File: config.mk
export PLATFORM = ihp-sg13g2
export DESIGN_NAME = hazard_stall_controller
export DESIGN_NICKNAME = d
export VERILOG_FILES = /design/src/rtl/pipeline_pkg.sv /design/src/rtl/sat_counter.sv /design/src/rtl/hazard_stall_controller.sv
export SDC_FILE = /design/constraint.sdc
export NUM_CORES = 1
export LEC_CHECK = 0
export BUFFER_PORTS_ARGS = -buffer_cell sg13g2_buf_1
export CAP_MARGIN = 20
export CORE_ASPECT_RATIO = 0.7
export CORE_MARGIN = 24
export CORE_UTILIZATION = 35
export CTS_BUF_LIST = sg13g2_buf_4 sg13g2_buf_8
export DETAILED_ROUTE_END_ITERATION = 12
export GPL_TIMING_DRIVEN = 0
export RECOVER_POWER = 50
export SLEW_MARGIN = 30
export SYNTH_ARGS = -nofsm -noshare
export SYNTH_HDL_FRONTEND = slang
export SYNTH_SLANG_ARGS = --single-unit
File: constraint.sdc
create_clock -name clk -period 1.9 [get_ports clk]
set_clock_uncertainty 0.1 [all_clocks]
set_input_delay 0.38 -clock clk [delete_from_list [all_inputs] [get_ports clk]]
set_output_delay 0.38 -clock clk [all_outputs]
set_load 0.01 [all_outputs]
File: src/rtl/pipeline_pkg.sv
// Shared pipeline sequencing types: MUL/DIV FSM states, NOP encoding and register-match helper.
package pipeline_pkg;

  typedef enum logic [1:0] {
    IDLE    = 2'd0,
    MD_BUSY = 2'd1,
    MD_DONE = 2'd2
  } md_state_e;

  localparam logic [31:0] NOP_INSN = 32'h00000013;

  function automatic logic reg_hit(logic use_rs, logic [4:0] rs, logic [4:0] rd);
    return use_rs && (rs == rd);
  endfunction

endpackage

File: src/rtl/sat_counter.sv
// Saturating up-counter with synchronous clear; holds at all-ones.
// One-cycle update latency, no backpressure.
module sat_counter #(
  parameter int CNT_W = 16
) (
  input  logic             clk_i,
  input  logic             clear_i,
  input  logic             inc_i,
  output logic [CNT_W-1:0] cnt_o
);

  logic [CNT_W-1:0] cnt_q;
  logic [CNT_W-1:0] cnt_d;

  always_comb begin
    cnt_d = cnt_q;
    if (clear_i) begin
      cnt_d = '0;
    end else if (inc_i && (cnt_q != '1)) begin
      cnt_d = cnt_q + CNT_W'(1);
    end
  end

  always_ff @(posedge clk_i) begin
    cnt_q <= cnt_d;
  end

  assign cnt_o = cnt_q;

endmodule

File: src/rtl/hazard_stall_controller.sv
// Pipeline stall/flush sequencing for load-use, taken branch and multi-cycle MUL/DIV hazards.
// Control outputs are zero-latency combinational; the MUL/DIV freeze holds the front end until done or timeout.
module hazard_stall_controller
  import pipeline_pkg::*;
#(
  parameter int MD_TIMEOUT = 64,
  parameter int CNT_W      = 16
) (
  input  logic             clk,
  input  logic             rst_n,
  input  logic [4:0]       rs1_ID,
  input  logic [4:0]       rs2_ID,
  input  logic             use_rs1_ID,
  input  logic             use_rs2_ID,
  input  logic [4:0]       rd_EX,
  input  logic             MemRead_EX,
  input  logic             branch_taken_EX,
  input  logic             muldiv_EX,
  input  logic             md_done,
  output logic             PC_write,
  output logic             IF_ID_write,
  output logic             IF_ID_flush,
  output logic             ID_EX_write,
  output logic             ID_EX_flush,
  output logic             EX_MEM_bubble,
  output logic             md_start,
  output logic             md_error,
  output logic [CNT_W-1:0] stall_cnt,
  output logic [CNT_W-1:0] flush_cnt
);

  localparam int TMR_W = (MD_TIMEOUT > 1) ? $clog2(MD_TIMEOUT) : 1;
  localparam logic [TMR_W-1:0] TMR_LAST = TMR_W'(MD_TIMEOUT - 1);

  md_state_e        state_q, state_d;
  logic [TMR_W-1:0] timer_q, timer_d;
  logic             md_error_q, md_error_d;
  logic             load_use;
  logic             flush_inc;
  logic             stall_inc;

  always_comb begin
    PC_write      = 1'b1;
    IF_ID_write   = 1'b1;
    IF_ID_flush   = 1'b0;
    ID_EX_write   = 1'b1;
    ID_EX_flush   = 1'b0;
    EX_MEM_bubble = 1'b0;
    md_start      = 1'b0;
    flush_inc     = 1'b0;
    state_d       = state_q;
    timer_d       = timer_q;
    md_error_d    = md_error_q;

    load_use = MemRead_EX && (rd_EX != 5'd0) &&
               (reg_hit(use_rs1_ID, rs1_ID, rd_EX) || reg_hit(use_rs2_ID, rs2_ID, rd_EX));

    case (state_q)
      IDLE: begin
        timer_d = '0;
        if (muldiv_EX) begin
          md_start      = 1'b1;
          PC_write      = 1'b0;
          IF_ID_write   = 1'b0;
          ID_EX_write   = 1'b0;
          EX_MEM_bubble = 1'b1;
          state_d       = MD_BUSY;
        end else if (branch_taken_EX) begin
          IF_ID_flush = 1'b1;
          ID_EX_flush = 1'b1;
          flush_inc   = 1'b1;
        end else if (load_use) begin
          PC_write    = 1'b0;
          IF_ID_write = 1'b0;
          ID_EX_flush = 1'b1;
        end
      end
      MD_BUSY: begin
        PC_write      = 1'b0;
        IF_ID_write   = 1'b0;
        ID_EX_write   = 1'b0;
        EX_MEM_bubble = 1'b1;
        timer_d       = timer_q + TMR_W'(1);
        if (md_done) begin
          state_d = MD_DONE;
        end else if (timer_q == TMR_LAST) begin
          // Give up on the unit so the core keeps running; the error stays visible until reset.
          md_error_d = 1'b1;
          state_d    = MD_DONE;
        end
      end
      MD_DONE: begin
        state_d = IDLE;
        if (load_use) begin
          PC_write    = 1'b0;
          IF_ID_write = 1'b0;
          ID_EX_flush = 1'b1;
        end
      end
      default: state_d = IDLE;
    endcase

    if (!rst_n) begin
      PC_write      = 1'b0;
      IF_ID_write   = 1'b0;
      IF_ID_flush   = 1'b1;
      ID_EX_write   = 1'b0;
      ID_EX_flush   = 1'b1;
      EX_MEM_bubble = 1'b1;
      md_start      = 1'b0;
      flush_inc     = 1'b0;
    end
  end

  assign stall_inc = rst_n && !PC_write;

  always_ff @(posedge clk) begin
    if (!rst_n) begin
      state_q    <= IDLE;
      timer_q    <= '0;
      md_error_q <= 1'b0;
    end else begin
      state_q    <= state_d;
      timer_q    <= timer_d;
      md_error_q <= md_error_d;
    end
  end

  assign md_error = md_error_q;

  sat_counter #(.CNT_W(CNT_W)) u_stall_cnt (
    .clk_i   (clk),
    .clear_i (!rst_n),
    .inc_i   (stall_inc),
    .cnt_o   (stall_cnt)
  );

  sat_counter #(.CNT_W(CNT_W)) u_flush_cnt (
    .clk_i   (clk),
    .clear_i (!rst_n),
    .inc_i   (flush_inc),
    .cnt_o   (flush_cnt)
  );

endmodule

* Word level (Yosys, flattened, before mapping)
Index checks and enable logic that the tools add are counted.
** Operators by class
- Equality and inequality tests :: 9
- Muxes and demuxes :: 28
- Add/sub/neg operators :: 3
- Bitwise logic cells :: 1
- Reductions and logical operators :: 14
** Operator list (number)
- adder 16 x 1 -> 16 bit (second input constant) :: 2
- inequality test 16 bit (second input constant) :: 2
- two-way mux 1 bit :: 19
- case mux 6 bit (2 select lines) :: 1
- == test 5 bit :: 2
- logical AND 1 bit :: 7
- adder 6 x 1 -> 6 bit (second input constant) :: 1
- == test 6 bit (second input constant) :: 1
- two-way mux 2 bit :: 3
- case mux 1 bit (2 select lines) :: 3
- nonzero test 5 bit :: 1
- case mux 2 bit (2 select lines) :: 1
- inequality test 3 bit (second input constant) :: 1
- case mux 1 bit (3 select lines) :: 1
- AND reduction 3 bit :: 1
- == test 2 x 1 -> 1 bit (second input constant) :: 1
- == test 2 bit (second input constant) :: 1
- logical NOT 2 bit :: 1
- inequality test 2 bit (second input constant) :: 1
- AND reduction 2 bit :: 1
- nonzero test 2 bit :: 1
- logical NOT 1 bit :: 1
- logical OR 1 bit :: 1
- inverter 1 bit :: 1
** Storage, ports and cells
- Output and inout port bits :: 40
- Input port bits :: 23
- Bits in registers :: 41
- Word-level logic and storage cells :: 60

* Longest topological paths before layout
Gate-level depths: netlist of the first run.
- Depth after elaboration :: 12
- Gate-level depth with buffers :: 7
- Mapped depth without buffers :: 6

* Cells and area by module
From an unflattened synthesis of the first run, not the netlist that was laid out.
** Second synthesis, totals
- Cell total of the unflattened synthesis :: 279
- Area total of the unflattened synthesis :: 4376.2 sq um
** By module, submodules not included
- sat_counter :: area an instance 1571.3 sq um, seq. area each 783.8 sq um, instances 2, cells an instance 96
- hazard_stall_controller :: area an instance 1233.7 sq um, seq. area each 440.9 sq um, instances 1, cells an instance 87

* Worst setup path after synthesis of the first run
OpenSTA, ideal clock, no wires.
- Path kind :: input -> output
- From :: input rd_EX[0]
- To :: output PC_write
- Path buffers :: 1
- Stages on the path :: 6
- Data required time :: 1.420 ns
- Path slack :: 0.313 ns
- Arrival time :: 1.107 ns
- Path through :: xor2_1 -> nor4_1 -> a22oi_1 -> nand3b_1 -> and2_1 -> buf_1
** On the way
- Word-level cells in the longest chain between the ends :: 9
- Elaborated cells on any way between the ends :: 13
- Those cells by class :: 2 x eq/ne; 5 x mux; 6 x reduce/logical
** RTL lines
- start: declaration :: line hazard_stall_controller.sv:15 : input logic [4:0] rd_EX,
- == test 5 bit :: line pipeline_pkg.sv:13 : return use_rs && (rs == rd);
- logical AND 1 bit :: line pipeline_pkg.sv:13
- logical OR 1 bit :: line hazard_stall_controller.sv:56 : (reg_hit(use_rs1_ID, rs1_ID, rd_EX) || reg_hit(use_rs2_ID, rs2_ID, rd_EX));
- logical AND 1 bit * :: line hazard_stall_controller.sv:55 : load_use = MemRead_EX && (rd_EX != 5'd0) &&
- two-way mux 1 bit *
- two-way mux 1 bit (2 in series)
- case mux 1 bit (3 select lines) *
- two-way mux 1 bit *
- end: declaration :: line hazard_stall_controller.sv:20 : output logic PC_write,
Mark *: on every way between the ends. The rest lies on a longest branch, timed or not.

* Final worst setup path of the first run
- From :: input rd_EX[4]
- To :: output PC_write
** On the way
- Word-level cells in the longest chain between the ends :: 9
- Elaborated cells on any way between the ends :: 13
- Those cells by class :: 2 x eq/ne; 5 x mux; 6 x reduce/logical
** RTL lines
- == test 5 bit :: line pipeline_pkg.sv:13
- logical AND 1 bit :: line pipeline_pkg.sv:13
- logical OR 1 bit :: line hazard_stall_controller.sv:56
- logical AND 1 bit * :: line hazard_stall_controller.sv:55
- two-way mux 1 bit * :: line hazard_stall_controller.sv:72, hazard_stall_controller.sv:94
- two-way mux 1 bit :: line hazard_stall_controller.sv:68 : end else if (branch_taken_EX) begin
- two-way mux 1 bit :: line hazard_stall_controller.sv:61 : if (muldiv_EX) begin
- case mux 1 bit (3 select lines) * :: line hazard_stall_controller.sv:58 : case (state_q)
- two-way mux 1 bit * :: line hazard_stall_controller.sv:103 : if (!rst_n) begin
Marks and branches as above.

==> out/results.txt, run 1 <==
Pwr per Cell Area: 320 nW/um2
Metal2 Track Usage GR: 11.2%
Fillers: 719
Standard-cell rows: 23
Vias in the first global route: 2199
Post-Syn Area: 4270 um2
Num CTS Buffers: 9
Total power: 1.68 mW
Cell count after synthesis: 275
CP dominant cell by count: buf_1
Metal3 Use GR: 8.66%
Cell Count, Final, Fillers Out: 403
Max-fanout violation count: 0
First drt pass iteration count: 4
Post-synthesis compound-gate area fraction: 10.1%
Maxcap violations: 0
Final net count: 421
CP Capture Type: output pin
GP Congestion: 0.561
CTS tree: built
Syn Area/Cell: 15.5 um2
Worst endpoint required time: 1.42 ns
H-tree depth: 3
Dominant synthesized flop cell: dfrbpq_1
Root buffer cell: buf_4
Max frequency: 550 MHz
Simple-gate share of the synthesized area: 27.3%
Layout Area Growth over Synthesis: 23.3%
Share of the synthesized area in the top cell type: 47.1%
Drc violations: 0
Horiz. Die Dim: 180 um
Die ar.: 25300 um2
Critical Path AT: 1.34 ns
Clock latency on the worst-skew pair: 0.23 ns
Dpl cells: 386
GR peak layer: Metal2
Crit path time final: 1.82 ns
Die height: 140 um
Worst slew margin: 86.0%
Unrepaired setup endpoints after global routing: no
Worst Hold Class: reg2reg
Period Utilization, post-route: 95.7%
Maximum VDD drop: 0.00629 V
Fin. Hold Viols: 0
Synth area leader: dfrbpq_1
Initial antenna violation count: 0
Fin util: 46.0%
N_taps: 0
LEAKAGE: 399 nW
R2r setup slk: 0.20 ns
Largest net degree at the start of global routing: 9
Post-synthesis xor/xnor area fraction: 8.17%
First-pass GRT wire length: 13.8 mm
Crit start category: input pin
Post-synthesis mux area share: 2.98%
Antenna cells: 0
Hold Worst Slack: 0.218 ns
Place WS: -0.00569 ns
Final HPWL from detailed placement: 7.33 mm
Tightest Pin Transition: 0.351 ns
Largest family of logic cells by synthesized area: simple AND/OR/NAND/NOR gates
Synth warn: 1
FF/Latch Area: 2010 um2
Setup CP Type: in2out
Max-slew violations: 0
Status: complete, no violations
PortBufs: 62
Average wire per standard cell: 22.2 um
Share of layout cells above drive strength 1: 3.23%
Tot GR Track Use: 4.90%
Final WL: 8.93 mm
Multi-input gate area in the final layout: 2080 um2
Commonest cells post-synth: dfrbpq_1 (41), nor2_1 (36), nand2_1 (24), xor2_1 (20), nand3_1 (19)
Global route overflow: 0
Critical-path top delay cell: nor4_1
Vias: 2123
Detail Route Antenna Nets: 0
Max clock buf depth: 2
Crit-path max cell delay: 0.19 ns
Core ar.: 11400 um2
Crit-path cells: buf_1 -> xor2_1 -> nor4_1 -> a22oi_1 -> nand3b_1 -> and2_1 -> buf_1 -> buf_1
Cell with the most instances after synthesis: dfrbpq_1
Final setup fails: 0
CP max FO: 3
Initial Util: 37.3%
Synth area leaders: dfrbpq_1 (47%), xor2_1 (6.8%), nor2_1 (6.1%)
GR Util Metal4: 0%
Vias per cell: 5.27
Share of the yosys chip area belonging to registers: 47.1%
Yosys cell types: 26
FF+latch count, synth: 41
Drt initial violations: 75
Num Clock Sinks: 41
Clock slew at reported path FFs: 0.04 ns
Ports: 63
Min setup slack post-route: 0.0823 ns
[report_power, final]
| part | internal [mW] | switching, mW |
|---|---|---|
| Sequential | 1.18 | 0.00695 |
| Clock | 0.185 | 0.204 |
| Combinational | 0.0403 | 0.0707 |
| Total | 1.40 | 0.281 |
[cells by family after synthesis]
logic type      Yosys count
compound gates           42
mux                       7
simple gates            131
flops                    41
xor+xnor                 24
other cells               1
buf+inv                  29
[per-stage QoR]
step	setup TNS [ns]	instance area [um2]
2_1_floorplan	0	4560
5_1_grt	0	5260
3_3_place_gp	0	5010
6_report	0	5260
3_5_place_dp	-0.00569	5070
4_1_cts	0	5240
[cells in the final DEF, fill, tap and decap left out, types with 5 or more instances in the layout]
| master | count |
|---|---|
| o21ai_1 | 12 |
| dfrbpq_1 | 41 |
| nand4_1 | 9 |
| a21o_1 | 10 |
| buf_1 | 81 |
| a21oi_1 | 13 |
| inv_1 | 25 |
| nor2_1 | 36 |
| and2_1 | 10 |
| nand2_1 | 24 |
| nand3_1 | 19 |
| xor2_1 | 20 |
| buf_4 | 9 |
| tiehi | 41 |
| mux2_1 | 7 |
| nor3_1 | 6 |
| a22oi_1 | 7 |
| nor4_1 | 6 |
| and4_1 | 5 |
[timing repair]
action / 4_1_cts / 5_1_grt
setup buffers: 0 / 1
resized for setup: 0 / 2
hold buffers: 0 / 0
setup endpoints to repair: 0 / 3
[path summary, 6_finish.rpt]
check                                  endpoint                         startpoint  cells past startpoint
max                                    PC_write                           rd_EX[4]                      8
min           u_stall_cnt.cnt_o[3]$_SDFFE_PN0P_  u_stall_cnt.cnt_o[3]$_SDFFE_PN0P_                      1
max reg2reg  u_stall_cnt.cnt_o[11]$_SDFFE_PN0P_  u_stall_cnt.cnt_o[1]$_SDFFE_PN0P_                      6
min reg2reg   u_stall_cnt.cnt_o[3]$_SDFFE_PN0P_  u_stall_cnt.cnt_o[3]$_SDFFE_PN0P_                      1
[area by class of cell]
cell class	count	area share, %
multi-input cells	204	39.6
plain buffers	11	1.55
inverters	18	1.86
clock inverters	7	0.724
clock buffers	9	2.48
repair buffers	72	9.97
flip-flops and latches	41	38.2
tie cells	41	5.66
[worst max-delay path, delay by kind of cell]
kind                   cells  cell delay, ns
buffers and inverters      3            0.23
AO/OA/AOI/OAI              1            0.14
AND/OR/NAND/NOR            3            0.47
XOR/XNOR                   1            0.11
[metal layers]
layer	up-vias	share of wire [%]	wire length, um
Metal1	1180	-	-
Metal2	931	48	4300
Metal3	12	51	4570
Metal4	0	0.66	59
Metal5	-	0	0
[flip-flops by register name (all words and copies together) (netlist names)]
register and cells:
state_q 2, u_stall_cnt.cnt_o 16, u_flush_cnt.cnt_o 16, md_error 1
timer_q 6
Note: power is estimated with default switching activity, not from simulation.
==> run 2: changes to the inputs <==
--- a/config.mk
+++ b/config.mk
@@ -5,6 +5,7 @@
 export SDC_FILE = /design/constraint.sdc
 export NUM_CORES = 1
 export LEC_CHECK = 0
+export ABC_AREA = 1
 export BUFFER_PORTS_ARGS = -buffer_cell sg13g2_buf_1
 export CAP_MARGIN = 20
 export CORE_ASPECT_RATIO = 0.7
==> run 2 against run 1 <==
Against the previous run: worst setup slack gained 0.041 ns; largest power group unchanged; sequential share of layout area shrank 2.5 points; die area grew 1.9%; total power grew 6.7%; final area grew 7.5%; global-route usage grew 0.14 points; synthesized cell count grew 15%; critical path type unchanged; critical path depth grew 2.
==> out/results.txt, run 2 <==
Tightest Pin Transition: 0.208 ns
DR WL Metal4: 192 um
Max-fanout violation count: 0
R2R cell count: 16
Num CTS Buffers: 9
Clock slew at reported path FFs: 0.04 ns
PortBufs: 61
Cell count after synthesis: 317
Crit path max-delay family: simple AND/OR/NAND/NOR gates
Layout Cell Area excl Fill: 5650 um2
Initial Util: 36.2%
Core ar.: 12100 um2
N_taps: 0
Final WL: 9.41 mm
Setup CP Type: in2out
Die ar.: 25800 um2
Vias: 2341
CP Capture Type: output pin
Syn Area/Cell: 13.8 um2
Average wire per standard cell: 20.1 um
Most frequent cells in the layout: buf_1 (97), nor2_1 (47), nand2_1 (43)
Detail Route Antenna Nets: 0
HP Start: md_error$_SDFFE_PN0P_
Placed instance area: 5180 um2
R2R Path End: u_flush_cnt.cnt_o[1]$_SDFFE_PN0P_
Final net count: 487
Largest net degree at the start of global routing: 9
Hold depth: 2
Critical-path top delay cell: nor3_1
Most common cell after layout, fill and taps aside: buf_1
LEAKAGE: 418 nW
Horiz. Die Dim: 182 um
Max frequency: 563 MHz
Synth area leaders: dfrbpq_1 (46%), nor2_1 (7.9%), nand2_1 (7.8%)
First-pass GRT wire length: 14.7 mm
Buffers & Inverters on Critical Path: 3
WL Metal3: 4.11 mm
Hold buffer count at CTS: 0
Setup tns final: 0 ns
Share of the yosys chip area belonging to registers: 45.8%
Worst slew margin: 91.7%
Worst Hold Class: reg2reg
Fin. Hold Viols: 0
Crit start category: input pin
End point of the worst hold path: md_error$_SDFFE_PN0P_
GP Congestion: 0.490
Tot GR Track Use: 5.04%
Metal2 Wirelength: 5.11 mm
Share of layout cells above drive strength 1: 11.9%
First drt pass iteration count: 4
Vias in the first global route: 2346
Cell with the most instances after synthesis: nor2_1
Status: complete, no violations
Layout Area Growth over Synthesis: 28.9%
Num Clock Sinks: 41
Ports: 63
Maximum VDD drop: 0.00585 V
Highest Signal Layer: Metal4
Post-Syn Area: 4390 um2
Critical R2R Launch: u_flush_cnt.cnt_o[2]$_SDFFE_PN0P_
Dominant synthesized flop cell: dfrbpq_1
Final HPWL from detailed placement: 7.58 mm
Worst endpoint required time: 1.42 ns
Maxcap violations: 0
Crit-path max cell delay: 0.14 ns
FF+latch count, synth: 41
Yosys cell types: 25
Drc violations: 0
Global route overflow: 0
Critical Path AT: 1.30 ns
Commonest cells post-synth: nor2_1 (48), nand2_1 (47), dfrbpq_1 (41), inv_1 (34), nand3_1 (24)
CTS tree: built
Vias per cell: 4.99
Synth warn: 1
Pwr per Cell Area: 318 nW/um2
R2r setup slk: 0.14 ns
Max clock buf depth: 2
H-tree depth: 3
Period Utilization, post-route: 93.5%
Initial antenna violation count: 0
Drt initial violations: 100
Crit path time final: 1.78 ns
Clock latency on the worst-skew pair: 0.23 ns
Synth area leader: dfrbpq_1
Max-slew violations: 0
CP dominant cell by count: buf_1
Standard-cell rows: 24
Final setup fails: 0
Die height: 142 um
CP max FO: 4
Root buffer cell: buf_4
Crit-path cells: buf_1 -> nor2b_1 -> nor3_1 -> nand3_1 -> nand2_2 -> nand3_1 -> nand2_2 -> a21oi_2 -> buf_1 -> buf_1
Share of the synthesized area in the top cell type: 45.8%
Antenna cells: 0
run 2: cell types whose count changed after synthesis, moves of 10 or more:
cell	delta
nor2b_1	+17
nor2_2	+10
nand2_1	+23
xor2_1	-20
inv_1	+16
nor2_1	+12
a21o_1	-10
and2_1	-10
run 2: layer usage:
layer	up-vias	global-route usage [%]
Metal1	1312	-
Metal2	999	12.5
Metal3	30	8.19
Metal4	0	0
Metal5	-	0
run 2: metrics by stage:
stage | hold slack (ns) | std cells | utilization [%] | setup slack (ns) | power [mW]
6_report | 0.193 | 469 | 46.7 | 0.123 | 1.80
2_1_floorplan | 0.192 | 357 | - | 0.165 | 1.34
4_1_cts | 0.200 | 458 | 45.3 | 0.00749 | 1.80
3_5_place_dp | 0.187 | 427 | 42.8 | -0.297 | 1.40
3_3_place_gp | 0.182 | 418 | 42.3 | -0.0765 | 1.39
5_1_grt | 0.224 | 469 | 46.7 | -0.00836 | 1.88
run 2: worst reg2reg max path, stage delays in order (launching register included):
cell      delay, ns
dfrbpq_1       0.20
nand3_1        0.11
nor2b_1        0.09
nand3_1        0.13
nor2b_2        0.09
nand2_2        0.07
nor3_2         0.11
nand3_1        0.13
nor2_2         0.12
nand2_2        0.06
nand2_1        0.05
buf_4          0.11
buf_8          0.08
nor2b_1        0.05
nand2_1        0.05
nand2_1        0.05
nor2_1         0.05
run 2: how the worst max path moves through the flow:
stage,startpoint,to,slack (ns),depth (start not counted)
finish,rd_EX[2],PC_write,0.12,10
global route,rd_EX[2],u_stall_cnt.cnt_o[12]$_SDFFE_PN0P_,-0.008,14
CTS,u_stall_cnt.cnt_o[1]$_SDFFE_PN0P_,u_stall_cnt.cnt_o[12]$_SDFFE_PN0P_,0.007,15
detailed placement,u_stall_cnt.cnt_o[1]$_SDFFE_PN0P_,u_stall_cnt.cnt_o[1]$_SDFFE_PN0P_,-0.30,13
global placement,rd_EX[3],u_stall_cnt.cnt_o[12]$_SDFFE_PN0P_,-0.08,13
floorplan,u_stall_cnt.cnt_o[1]$_SDFFE_PN0P_,u_stall_cnt.cnt_o[12]$_SDFFE_PN0P_,0.17,11
run 2: cells by family (layout without fill, tap and decap cells):
family | after synthesis | after routing | share of synthesized area [%]
AO/OA/AOI/OAI | 38 | 38 | 8.31
XOR/XNOR | 13 | 13 | 4.30
buffers and inverters | 47 | 159 | 7.32
flip-flops | 41 | 41 | 45.8
other | 1 | 41 | 0.166
AND/OR/NAND/NOR | 177 | 177 | 34.1
run 2: cell type report:
cell class                 instances  area, um2
clock buffer                       9        131
buffer                            11        111
timing repair buffer              96        740
sequential                        41       2020
tie                               41        298
inverter                          36        214
fill                             758       6450
multi-input combinational        228       2100
clock inverter                     7       38.1
run 2: power breakdown:
group          internal [mW]  total, mW  switching [mW]
clock                  0.185      0.392           0.207
sequential              1.20       1.21          0.0149
combinational         0.0757      0.190           0.114
run 2: what timing repair did:
item / 4_1_cts / 5_1_grt
endpoints found under the setup margin: 26 / 30
setup buffers: 15 / 13
pin swaps: 8 / 17
gates resized for setup: 7 / 22
